==> src/rtl/fetch_unit_if.sv <==
`default_nettype none
// ============================================================================
//  Module      : fetch_unit_if
//  Description : Bundles the Imem port, redirect inputs and decode handshake
//                of the instruction fetch stage. master = fetch unit side,
//                slave = surrounding pipeline / Imem side.
//  Revision    : 1.0 - initial release
// ============================================================================
interface fetch_unit_if #(
    parameter int ADDRESS_SIZE = 32
);
    // Imem side
    logic [0:ADDRESS_SIZE-1] imem_address;
    logic [0:ADDRESS_SIZE-1] imem_instruction;

    // Pipeline control
    logic                    fetch_enable;
    logic                    redirect_valid;
    logic [0:ADDRESS_SIZE-1] redirect_target;

    // Decode handshake
    logic                    id_valid;
    logic                    id_ready;
    logic [0:ADDRESS_SIZE-1] id_instruction;
    logic [0:ADDRESS_SIZE-1] id_pc;

    // Status
    logic                    fetch_fault;

    modport master (
        output imem_address,
        input  imem_instruction,
        input  fetch_enable,
        input  redirect_valid,
        input  redirect_target,
        output id_valid,
        input  id_ready,
        output id_instruction,
        output id_pc,
        output fetch_fault
    );

    modport slave (
        input  imem_address,
        output imem_instruction,
        output fetch_enable,
        output redirect_valid,
        output redirect_target,
        input  id_valid,
        output id_ready,
        input  id_instruction,
        input  id_pc,
        input  fetch_fault
    );
endinterface
`default_nettype wire

==> src/rtl/fetch_unit.sv <==
`default_nettype none
// ============================================================================
//  Module      : fetch_unit
//  Description : Instruction fetch stage. Owns the PC, addresses Imem, keeps a
//                2-deep FIFO of {pc, instruction} toward decode and handles
//                branch/jump redirects including misaligned-target faults.
//  Revision    : 1.0 - initial release
// ============================================================================
module fetch_unit #(
    parameter int                      ADDRESS_SIZE = 32,
    parameter logic [0:ADDRESS_SIZE-1] BOOT_ADDRESS = 'h1000,
    parameter int                      PC_STEP      = 4
) (
    input  wire logic   clk,
    input  wire logic   reset,
    fetch_unit_if.master bus
);

    localparam logic [0:ADDRESS_SIZE-1] c_PC_STEP     = ADDRESS_SIZE'(PC_STEP);
    localparam logic [0:0]              c_STATE_RUN   = 1'b0;
    localparam logic [0:0]              c_STATE_FAULT = 1'b1;
    localparam logic [1:0]              c_DEPTH       = 2'd2;

    // Architectural state
    logic [0:ADDRESS_SIZE-1] r_pc;
    logic [0:0]              r_state;
    logic                    r_fault;

    // Shift-style FIFO: head entry always drives decode, so when the buffer
    // drains or is flushed the last head value simply stays visible.
    logic [1:0]              r_count;
    logic [0:ADDRESS_SIZE-1] r_head_pc;
    logic [0:ADDRESS_SIZE-1] r_head_ins;
    logic [0:ADDRESS_SIZE-1] r_tail_pc;
    logic [0:ADDRESS_SIZE-1] r_tail_ins;

    logic                    w_valid;
    logic                    w_pop;
    logic                    w_push;
    logic                    w_target_aligned;
    logic [0:ADDRESS_SIZE-1] w_pc_next;

    // Handshake, push qualification and target alignment decode
    always_comb begin
        w_valid          = (r_count != 2'd0);
        w_pop            = w_valid & bus.id_ready;
        w_push           = (r_state == c_STATE_RUN) & bus.fetch_enable & ~bus.redirect_valid
                           & ((r_count != c_DEPTH) | w_pop);
        w_target_aligned = (bus.redirect_target[ADDRESS_SIZE-2:ADDRESS_SIZE-1] == 2'b00);
        w_pc_next        = r_pc + c_PC_STEP;
    end

    // PC, run/fault state and sticky fault flag; redirect outranks fetching
    always_ff @(posedge clk) begin
        if (reset) begin
            r_pc    <= BOOT_ADDRESS;
            r_state <= c_STATE_RUN;
            r_fault <= 1'b0;
        end else if (bus.redirect_valid) begin
            if (w_target_aligned) begin
                r_pc    <= bus.redirect_target;
                r_state <= c_STATE_RUN;
                r_fault <= 1'b0;
            end else begin
                // Misaligned target: PC is left alone, fetching stops
                r_state <= c_STATE_FAULT;
                r_fault <= 1'b1;
            end
        end else if (w_push) begin
            r_pc <= w_pc_next;
        end
    end

    // Occupancy count; a redirect flushes and overrides any pending pop
    always_ff @(posedge clk) begin
        if (reset) begin
            r_count <= 2'd0;
        end else if (bus.redirect_valid) begin
            r_count <= 2'd0;
        end else if (w_push && !w_pop) begin
            r_count <= r_count + 2'd1;
        end else if (!w_push && w_pop) begin
            r_count <= r_count - 2'd1;
        end
    end

    // FIFO storage; contents are kept on flush so decode outputs hold
    always_ff @(posedge clk) begin
        if (reset) begin
            r_head_pc  <= '0;
            r_head_ins <= '0;
            r_tail_pc  <= '0;
            r_tail_ins <= '0;
        end else if (!bus.redirect_valid) begin
            if (w_pop) begin
                if (r_count == c_DEPTH) begin
                    // Two entries: advance tail to head, refill tail if pushing
                    r_head_pc  <= r_tail_pc;
                    r_head_ins <= r_tail_ins;
                    if (w_push) begin
                        r_tail_pc  <= r_pc;
                        r_tail_ins <= bus.imem_instruction;
                    end
                end else if (w_push) begin
                    // Single entry popped and replaced in the same cycle
                    r_head_pc  <= r_pc;
                    r_head_ins <= bus.imem_instruction;
                end
            end else if (w_push) begin
                if (r_count == 2'd0) begin
                    r_head_pc  <= r_pc;
                    r_head_ins <= bus.imem_instruction;
                end else begin
                    r_tail_pc  <= r_pc;
                    r_tail_ins <= bus.imem_instruction;
                end
            end
        end
    end

    // Outputs: Imem address tracks the PC register directly
    assign bus.imem_address   = r_pc;
    assign bus.id_valid       = w_valid;
    assign bus.id_instruction = r_head_ins;
    assign bus.id_pc          = r_head_pc;
    assign bus.fetch_fault    = r_fault;

endmodule
`default_nettype wire

==> src/flat_wrapper.sv <==
// flat-port wrapper written by rule: the top's interface ports become plain ports
module fetch_unit_flat 
#(
    parameter int                      ADDRESS_SIZE = 32,
    parameter logic [0:ADDRESS_SIZE-1] BOOT_ADDRESS = 'h1000,
    parameter int                      PC_STEP      = 4
)
  (clk, reset, bus_imem_address, bus_imem_instruction, bus_fetch_enable, bus_redirect_valid, bus_redirect_target, bus_id_valid, bus_id_ready, bus_id_instruction, bus_id_pc, bus_fetch_fault);
  fetch_unit_if #(.ADDRESS_SIZE(ADDRESS_SIZE)) bus_i ();
  input  wire logic clk;
  input  wire logic reset;
  output wire logic [$bits(bus_i.imem_address)-1:0] bus_imem_address;
  input wire logic [$bits(bus_i.imem_instruction)-1:0] bus_imem_instruction;
  input wire logic [$bits(bus_i.fetch_enable)-1:0] bus_fetch_enable;
  input wire logic [$bits(bus_i.redirect_valid)-1:0] bus_redirect_valid;
  input wire logic [$bits(bus_i.redirect_target)-1:0] bus_redirect_target;
  output wire logic [$bits(bus_i.id_valid)-1:0] bus_id_valid;
  input wire logic [$bits(bus_i.id_ready)-1:0] bus_id_ready;
  output wire logic [$bits(bus_i.id_instruction)-1:0] bus_id_instruction;
  output wire logic [$bits(bus_i.id_pc)-1:0] bus_id_pc;
  output wire logic [$bits(bus_i.fetch_fault)-1:0] bus_fetch_fault;
  assign bus_imem_address = bus_i.imem_address;
  assign bus_i.imem_instruction = bus_imem_instruction;
  assign bus_i.fetch_enable = bus_fetch_enable;
  assign bus_i.redirect_valid = bus_redirect_valid;
  assign bus_i.redirect_target = bus_redirect_target;
  assign bus_id_valid = bus_i.id_valid;
  assign bus_i.id_ready = bus_id_ready;
  assign bus_id_instruction = bus_i.id_instruction;
  assign bus_id_pc = bus_i.id_pc;
  assign bus_fetch_fault = bus_i.fetch_fault;
  fetch_unit #(.ADDRESS_SIZE(ADDRESS_SIZE), .BOOT_ADDRESS(BOOT_ADDRESS), .PC_STEP(PC_STEP)) u_core (.clk(clk), .reset(reset), .bus(bus_i));
endmodule
==> config.mk <==
export PLATFORM = asap7
export DESIGN_NAME = fetch_unit_flat
export DESIGN_NICKNAME = d
export VERILOG_FILES = /design/src/rtl/fetch_unit_if.sv /design/src/rtl/fetch_unit.sv /design/src/flat_wrapper.sv
export SDC_FILE = /design/constraint.sdc
export NUM_CORES = 1
export LEC_CHECK = 0
export BUFFER_PORTS_ARGS = -buffer_cell BUFx2_ASAP7_75t_R
export CAP_MARGIN = 20
export CORE_MARGIN = 2
export CORE_UTILIZATION = 55
export CORNER = TC
export DETAILED_ROUTE_END_ITERATION = 10
export PLACE_DENSITY = 0.87
export SKIP_CTS_REPAIR_TIMING = 1
export SLEW_MARGIN = 10
export SYNTH_ARGS = -nofsm -noshare
export SYNTH_HDL_FRONTEND = slang
export SYNTH_SLANG_ARGS = --single-unit
export TNS_END_PERCENT = 30
==> constraint.sdc <==
# times in ps, capacitances in fF
create_clock -name clk -period 466 [get_ports clk]
set_clock_uncertainty 10 [all_clocks]
set_input_delay 46.6 -clock clk [delete_from_list [all_inputs] [get_ports clk]]
set_output_delay 46.6 -clock clk [all_outputs]
set_load 1 [all_outputs]
==> flow_summary.json, run 1 <==
{
  "outcome": "finished, final reports clean",
  "tightest_slew_ps": 237.2,
  "synthTopCellsByArea": "DFFHQNx1 41%, OA211x2 14%, NAND2x1 11%",
  "drive_above_1_share_pct": 44.48,
  "cp-start-kind": "flip-flop",
  "wl_per_cell_um": 2.264,
  "power.static_leakage_uw": 0.1278,
  "grt_max_degree": 85,
  "ys_dominant_reg_cell": "DFFHQNx1",
  "setup_viol": 0,
  "vias_per_cell": 7.545,
  "syn_inst": 870,
  "overflow": 0,
  "grt_use_total_pct": 9.065,
  "gp_congestion": 0.5654,
  "cpPeakStageDelay_ps": 72,
  "dieWidth_um": 18.58,
  "synth_compound_area_share_pct": 32.69,
  "hold_path_class": "input port to flip-flop",
  "num_vias": 9077,
  "io_pins": 167,
  "power_density_mw_per_mm2": 6846,
  "reg2reg_depth": 6,
  "cts_tree": "built",
  "port_buffers": 166,
  "grt_pass1_wl_um": 4111,
  "cp_cell_sequence": "OR3x2 -> OR5x2 -> OR4x2 -> NOR2x2 -> AND5x2 -> OA31x2",
  "start_util_pct": 56.42,
  "first_pass_iters": 4,
  "cts_sinks": 163,
  "syn_nets": 939,
  "antenna_cells": 0,
  "wl_um": 2724,
  "synth_comb_area_leader": "compound AO/OA/AOI/OAI gates",
  "end_kind": "flip-flop",
  "netlist_area_um2": 116.8,
  "drcViolationCount": 0,
  "htreeDepth": 4,
  "synthAdderAreaFrac_pct": 0,
  "ir_worst_vdd_uv": 2627,
  "synth_xor_area_share_pct": 0,
  "drv_cap": 0,
  "insertion_delay_ps": 85,
  "placed_area_um2": 128.0,
  "cp-startpoint": "u_core.bus.imem_address[29]",
  "crit_required_ps": 526,
  "synth_simple_gate_area_share_pct": 18.02,
  "cts_buffers": 17,
  "synth_top_area_share_pct": 40.68,
  "worstPathArrival_ps": 429,
  "ys_warn_count": 1,
  "r2r-start": "u_core.bus.imem_address[29]",
  "die_area_um2": 345.0,
  "area_growth_pct": 20.15,
  "final_util_pct": 67.79,
  "whs_path_depth": 3,
  "yosysMostFrequentCell": "DFFHQNx1",
  "timing.fmax_mhz": 2706,
  "worstPathMaxFanout": 7,
  "nNetsFinal": 1153,
  "path_buf_inv": 0,
  "core.rowCount": 53,
  "crit_family": "simple AND/OR/NAND/NOR gates",
  "clockBufferDepth": 2,
  "slowest_stage": "OR5x2",
  "grt_pass1_vias": 7843,
  "die_y_um": 18.58,
  "slew_violations": 0,
  "critical_path_depth": 6,
  "synthTopCellsByCount": "163 x DFFHQNx1, 141 x NAND2x1, 136 x OA211x2, 101 x INVx1, 74 x BUFx2",
  "fin_area_um2": 140.4,
  "synth_area_per_cell_um2": 0.1343,
  "worst_slack_ps": 96.48,
  "fin_crit_sh_pct": 79.30,
  "tns_ps": 0,
  "clk_pin_slew_ps": 18,
  "yosysTopAreaCell": "DFFHQNx1",
  "ant_nets": 0,
  "ys_seq_elements": 163,
  "period_needed_ps": 369.5,
  "rsz0062_at_grt": "no",
  "pre_cts_ws_ps": 95.87,
  "dp_hpwl_um": 1814,
  "drt_iter0_drc": 211,
  "hold_viol": 0,
  "min-delay-start": "bus_imem_instruction[22]",
  "synthArstFlopShare_pct": 0,
  "timing_worst_setup_path_type": "flip-flop to flip-flop",
  "slew_headroom_pct": 25.87,
  "clockRootBuffer": "BUFx4",
  "yosysSeqAreaShare_pct": 40.68,
  "coreArea_um2": 207.1,
  "yosysUniqueCellTypes": 36
}
-- per-layer routing --
metal	track usage, %	wire [µm]	vias to the layer above
M7	0	0	-
M2	20.18	996	4887
M3	17.54	1318	571
M5	3.070	124	0
M6	0	0	0
M4	3.517	286	114
M1	-	-	3505
-- cell usage in the layout, fill, tap and decap left out, types with 10 or more instances in the layout --
| master | synthesis | layout |
|---|---|---|
| DFFHQNx1 | 163 | 163 |
| NOR2x1 | 10 | 10 |
| OA211x2 | 136 | 136 |
| AO22x1 | 15 | 15 |
| AOI211x1 | 66 | 66 |
| AND3x1 | 13 | 13 |
| NAND2x1 | 141 | 141 |
| AOI21x1 | 16 | 16 |
| BUFx2 | 74 | 257 |
| BUFx10 | 0 | 19 |
| INVx1 | 101 | 100 |
| OA21x2 | 25 | 25 |
| OR4x1 | 19 | 19 |
| OR3x1 | 20 | 20 |
| AO21x1 | 22 | 21 |
-- worst reg2reg max path, stage delays in order, from the launching register on --
cell,delay [ps]
DFFHQNx1,69
OR3x2,55
OR5x2,73
OR4x2,58
NOR2x2,20
AND5x2,43
OA31x2,27
-- sequential cells by signal, indices dropped and copies added, names as in the netlist --
signal                     cells
u_core.bus.imem_address       32
u_core.r_tail_pc              32
u_core.r_tail_ins             32
u_core.r_count                 2
u_core.bus.id_instruction     32
u_core.bus.id_pc              32
u_core.r_state                 1
-- layout make-up --
type                    count  area [µm²]
fillers                   992       66.70
multi-input cells         529       59.27
flip-flops and latches    163       47.53
repair buffers            270       20.18
clock buffers              24       5.045
inverters                 103       4.593
well taps                 106       3.091
clock inverters             8      0.6853
-- stage by stage --
step	power, µW	hold slack [ps]	cells
after floorplan	529.1	42.08	870
after global placement	562.2	47.99	1080
after detailed placement	563.2	47.74	1080
after CTS	951.1	-26.66	1112
after global routing	983.4	-0.1752	1203
final	961.1	5.025	1203
-- final timing paths --
| check | end | slack, ps |
|---|---|---|
| worst min register to register | u_core.bus.id_pc[20] | 48 |
| worst max-delay path | u_core.bus.imem_address[0] | 96 |
| worst min-delay path | u_core.r_tail_ins[9] | 5 |
| worst max register to register | u_core.bus.imem_address[0] | 96 |
-- cell families (layout without fill, tap and decap cells) --
kind of cell           after synthesis  in the layout
AOI/OAI and AO/OA                  299            299
and+or+nand+nor                    230            230
buffers and inverters              178            405
DFF                                163            163
-- power breakdown --
part,total (µW),internal (µW),switching (µW)
registers,447,435,12.6
clock network,399,233,165
logic,115,57.4,57.4
No activity file was read; power rests on OpenSTA's default activity.
==> run 2: changes to the inputs <==
clock period = 340 ps   (was 466 ps; I/O delays follow)
==> run 2 against run 1 <==
  * Global-route usage rose by 0.16 points
  * Count of clock-buffer cells in the layout rose by 2
  * Core utilization rose by 2.9 points
  * Largest power group unchanged
  * Design area rose by 4.3%
  * Cell count rose by 4.8%
  * Worst hold slack got worse by 2.2 ps
  * Non-clock buffer count rose by 59
  * Via count rose by 4.7%
  * Sequential power rose by 37%
  * Critical path depth did not move
==> flow_summary.json, run 2 (synthesis results as in run 1) <==
{
  "worstPathMaxFanout": 6,
  "slew_headroom_pct": 49.21,
  "grt_use_total_pct": 9.229,
  "fin_area_um2": 146.4,
  "die_area_um2": 345.0,
  "area_growth_pct": 25.29,
  "period_needed_ps": 330.6,
  "worst_slack_ps": 9.373,
  "final_common_cell": "BUFx2",
  "holdPathEnd": "u_core.bus.id_instruction[24]",
  "coreArea_um2": 207.1,
  "hold_path_class": "input port to flip-flop",
  "fin_cells": 1261,
  "gp_congestion": 0.5669,
  "final_util_pct": 70.69,
  "start_util_pct": 56.42,
  "nNetsFinal": 1212,
  "power_uw": 1384,
  "slowest_stage": "DFFHQNx1",
  "wl_per_cell_um": 2.288,
  "cp-start-kind": "flip-flop",
  "drcViolationCount": 0,
  "hold_viol": 0,
  "antenna_cells": 0,
  "grt_max_degree": 71,
  "ant_nets": 0,
  "first_pass_iters": 4,
  "clockRootBuffer": "BUFx4",
  "slew_violations": 0,
  "outcome": "finished, final reports clean",
  "min-delay-start": "bus_imem_instruction[7]",
  "worstPathArrival_ps": 392,
  "cts_buffers": 17,
  "dieWidth_um": 18.58,
  "htreeDepth": 4,
  "grt_pass1_vias": 7982,
  "whs_path_depth": 5,
  "cp_cell_sequence": "OR5x1 -> OR3x1 -> OR4x1 -> OR4x1 -> AOI21x1 -> OA21x2",
  "cts_sinks": 163,
  "num_vias": 9502,
  "drt_iter0_drc": 213,
  "insertion_delay_ps": 87,
  "clockBufferDepth": 2,
  "drive_above_1_share_pct": 47.27,
  "r2r-start": "u_core.bus.imem_address[28]",
  "cts_tree": "built",
  "tightest_slew_ps": 162.5,
  "placed_area_um2": 130.7,
  "reg2reg_depth": 6,
  "cpMostUsedCell": "OR4x1",
  "power_density_mw_per_mm2": 9452,
  "io_pins": 167,
  "ir_worst_vdd_uv": 5332,
  "end_kind": "flip-flop",
  "dp_hpwl_um": 1906,
  "fin_crit_sh_pct": 97.24,
  "rr_endpoint": "u_core.bus.imem_address[7]",
  "final_cell_mix": "291 x BUFx2, 163 x DFFHQNx1, 141 x NAND2x1",
  "power.static_leakage_uw": 0.1375,
  "pre_cts_ws_ps": 13.07,
  "clk_pin_slew_ps": 17,
  "die_y_um": 18.58,
  "timing_worst_setup_path_type": "flip-flop to flip-flop",
  "wl_um": 2885,
  "grt_pass1_wl_um": 4172,
  "core.rowCount": 53,
  "dp_cells": 1104,
  "cpPeakStageDelay_ps": 64,
  "vias_per_cell": 7.535,
  "port_buffers": 166,
  "rrSetupSlack_ps": 9,
  "timing.fmax_mhz": 3025,
  "crit_required_ps": 401,
  "fill_cells": 919,
  "drv_cap": 0,
  "overflow": 0,
  "setup_viol": 0,
  "rsz0062_at_grt": "no"
}
-- run 2: worst max path at each step --
stage                                startpoint                         end  slack, ps  cells after the start
detailed placement  u_core.bus.imem_address[28]  u_core.bus.imem_address[7]         13                      6
finish              u_core.bus.imem_address[28]  u_core.bus.imem_address[7]          9                      6
global placement    u_core.bus.imem_address[28]  u_core.bus.imem_address[7]         15                      6
CTS                 u_core.bus.imem_address[28]  u_core.bus.imem_address[7]         11                      6
global route        u_core.bus.imem_address[28]  u_core.bus.imem_address[7]          2                      6
floorplan           u_core.bus.imem_address[29]  u_core.bus.imem_address[0]         -5                      6
-- run 2: through the flow --
stage	TNS (ps)	hold slack, ps
finish	0	2.794
global route	0	0.05145
CTS	0	-40.64
detailed placement	0	47.76
global placement	0	48.01
floorplan	-4.690	29.48
-- run 2: critical path: cells and delay by family, from the launching register on --
kind	cells	cell delay (ps)
DFF	1	64
AOI/OAI and AO/OA	2	39
and+or+nand+nor	4	203
-- run 2: routing by layer --
metal | wire length [µm] | global-route usage (%) | share of wire [%]
M3 | 1461 | 18.64 | 51
M2 | 986 | 19.62 | 34
M5 | 116 | 2.907 | 4.0
M4 | 320 | 3.777 | 11
M7 | 0 | 0 | 0
M6 | 1 | 0 | 0.035
-- run 2: power breakdown --
group	total, µW	switching, µW	internal [µW]
sequential	612	15.6	596
combinational	172	84.5	87.1
clock	601	229	371
-- run 2: cell type report --
type | instances | area [µm²] | area share, %
Clock buffer | 26 | 5.876 | 4.014
Clock inverter | 5 | 0.6853 | 0.4681
Inverter | 103 | 4.593 | 3.137
Multi-Input combinational cell | 529 | 59.27 | 40.48
Sequential cell | 163 | 47.53 | 32.47
Tap cell | 106 | 3.091 | 2.111
Timing Repair Buffer | 329 | 25.35 | 17.32
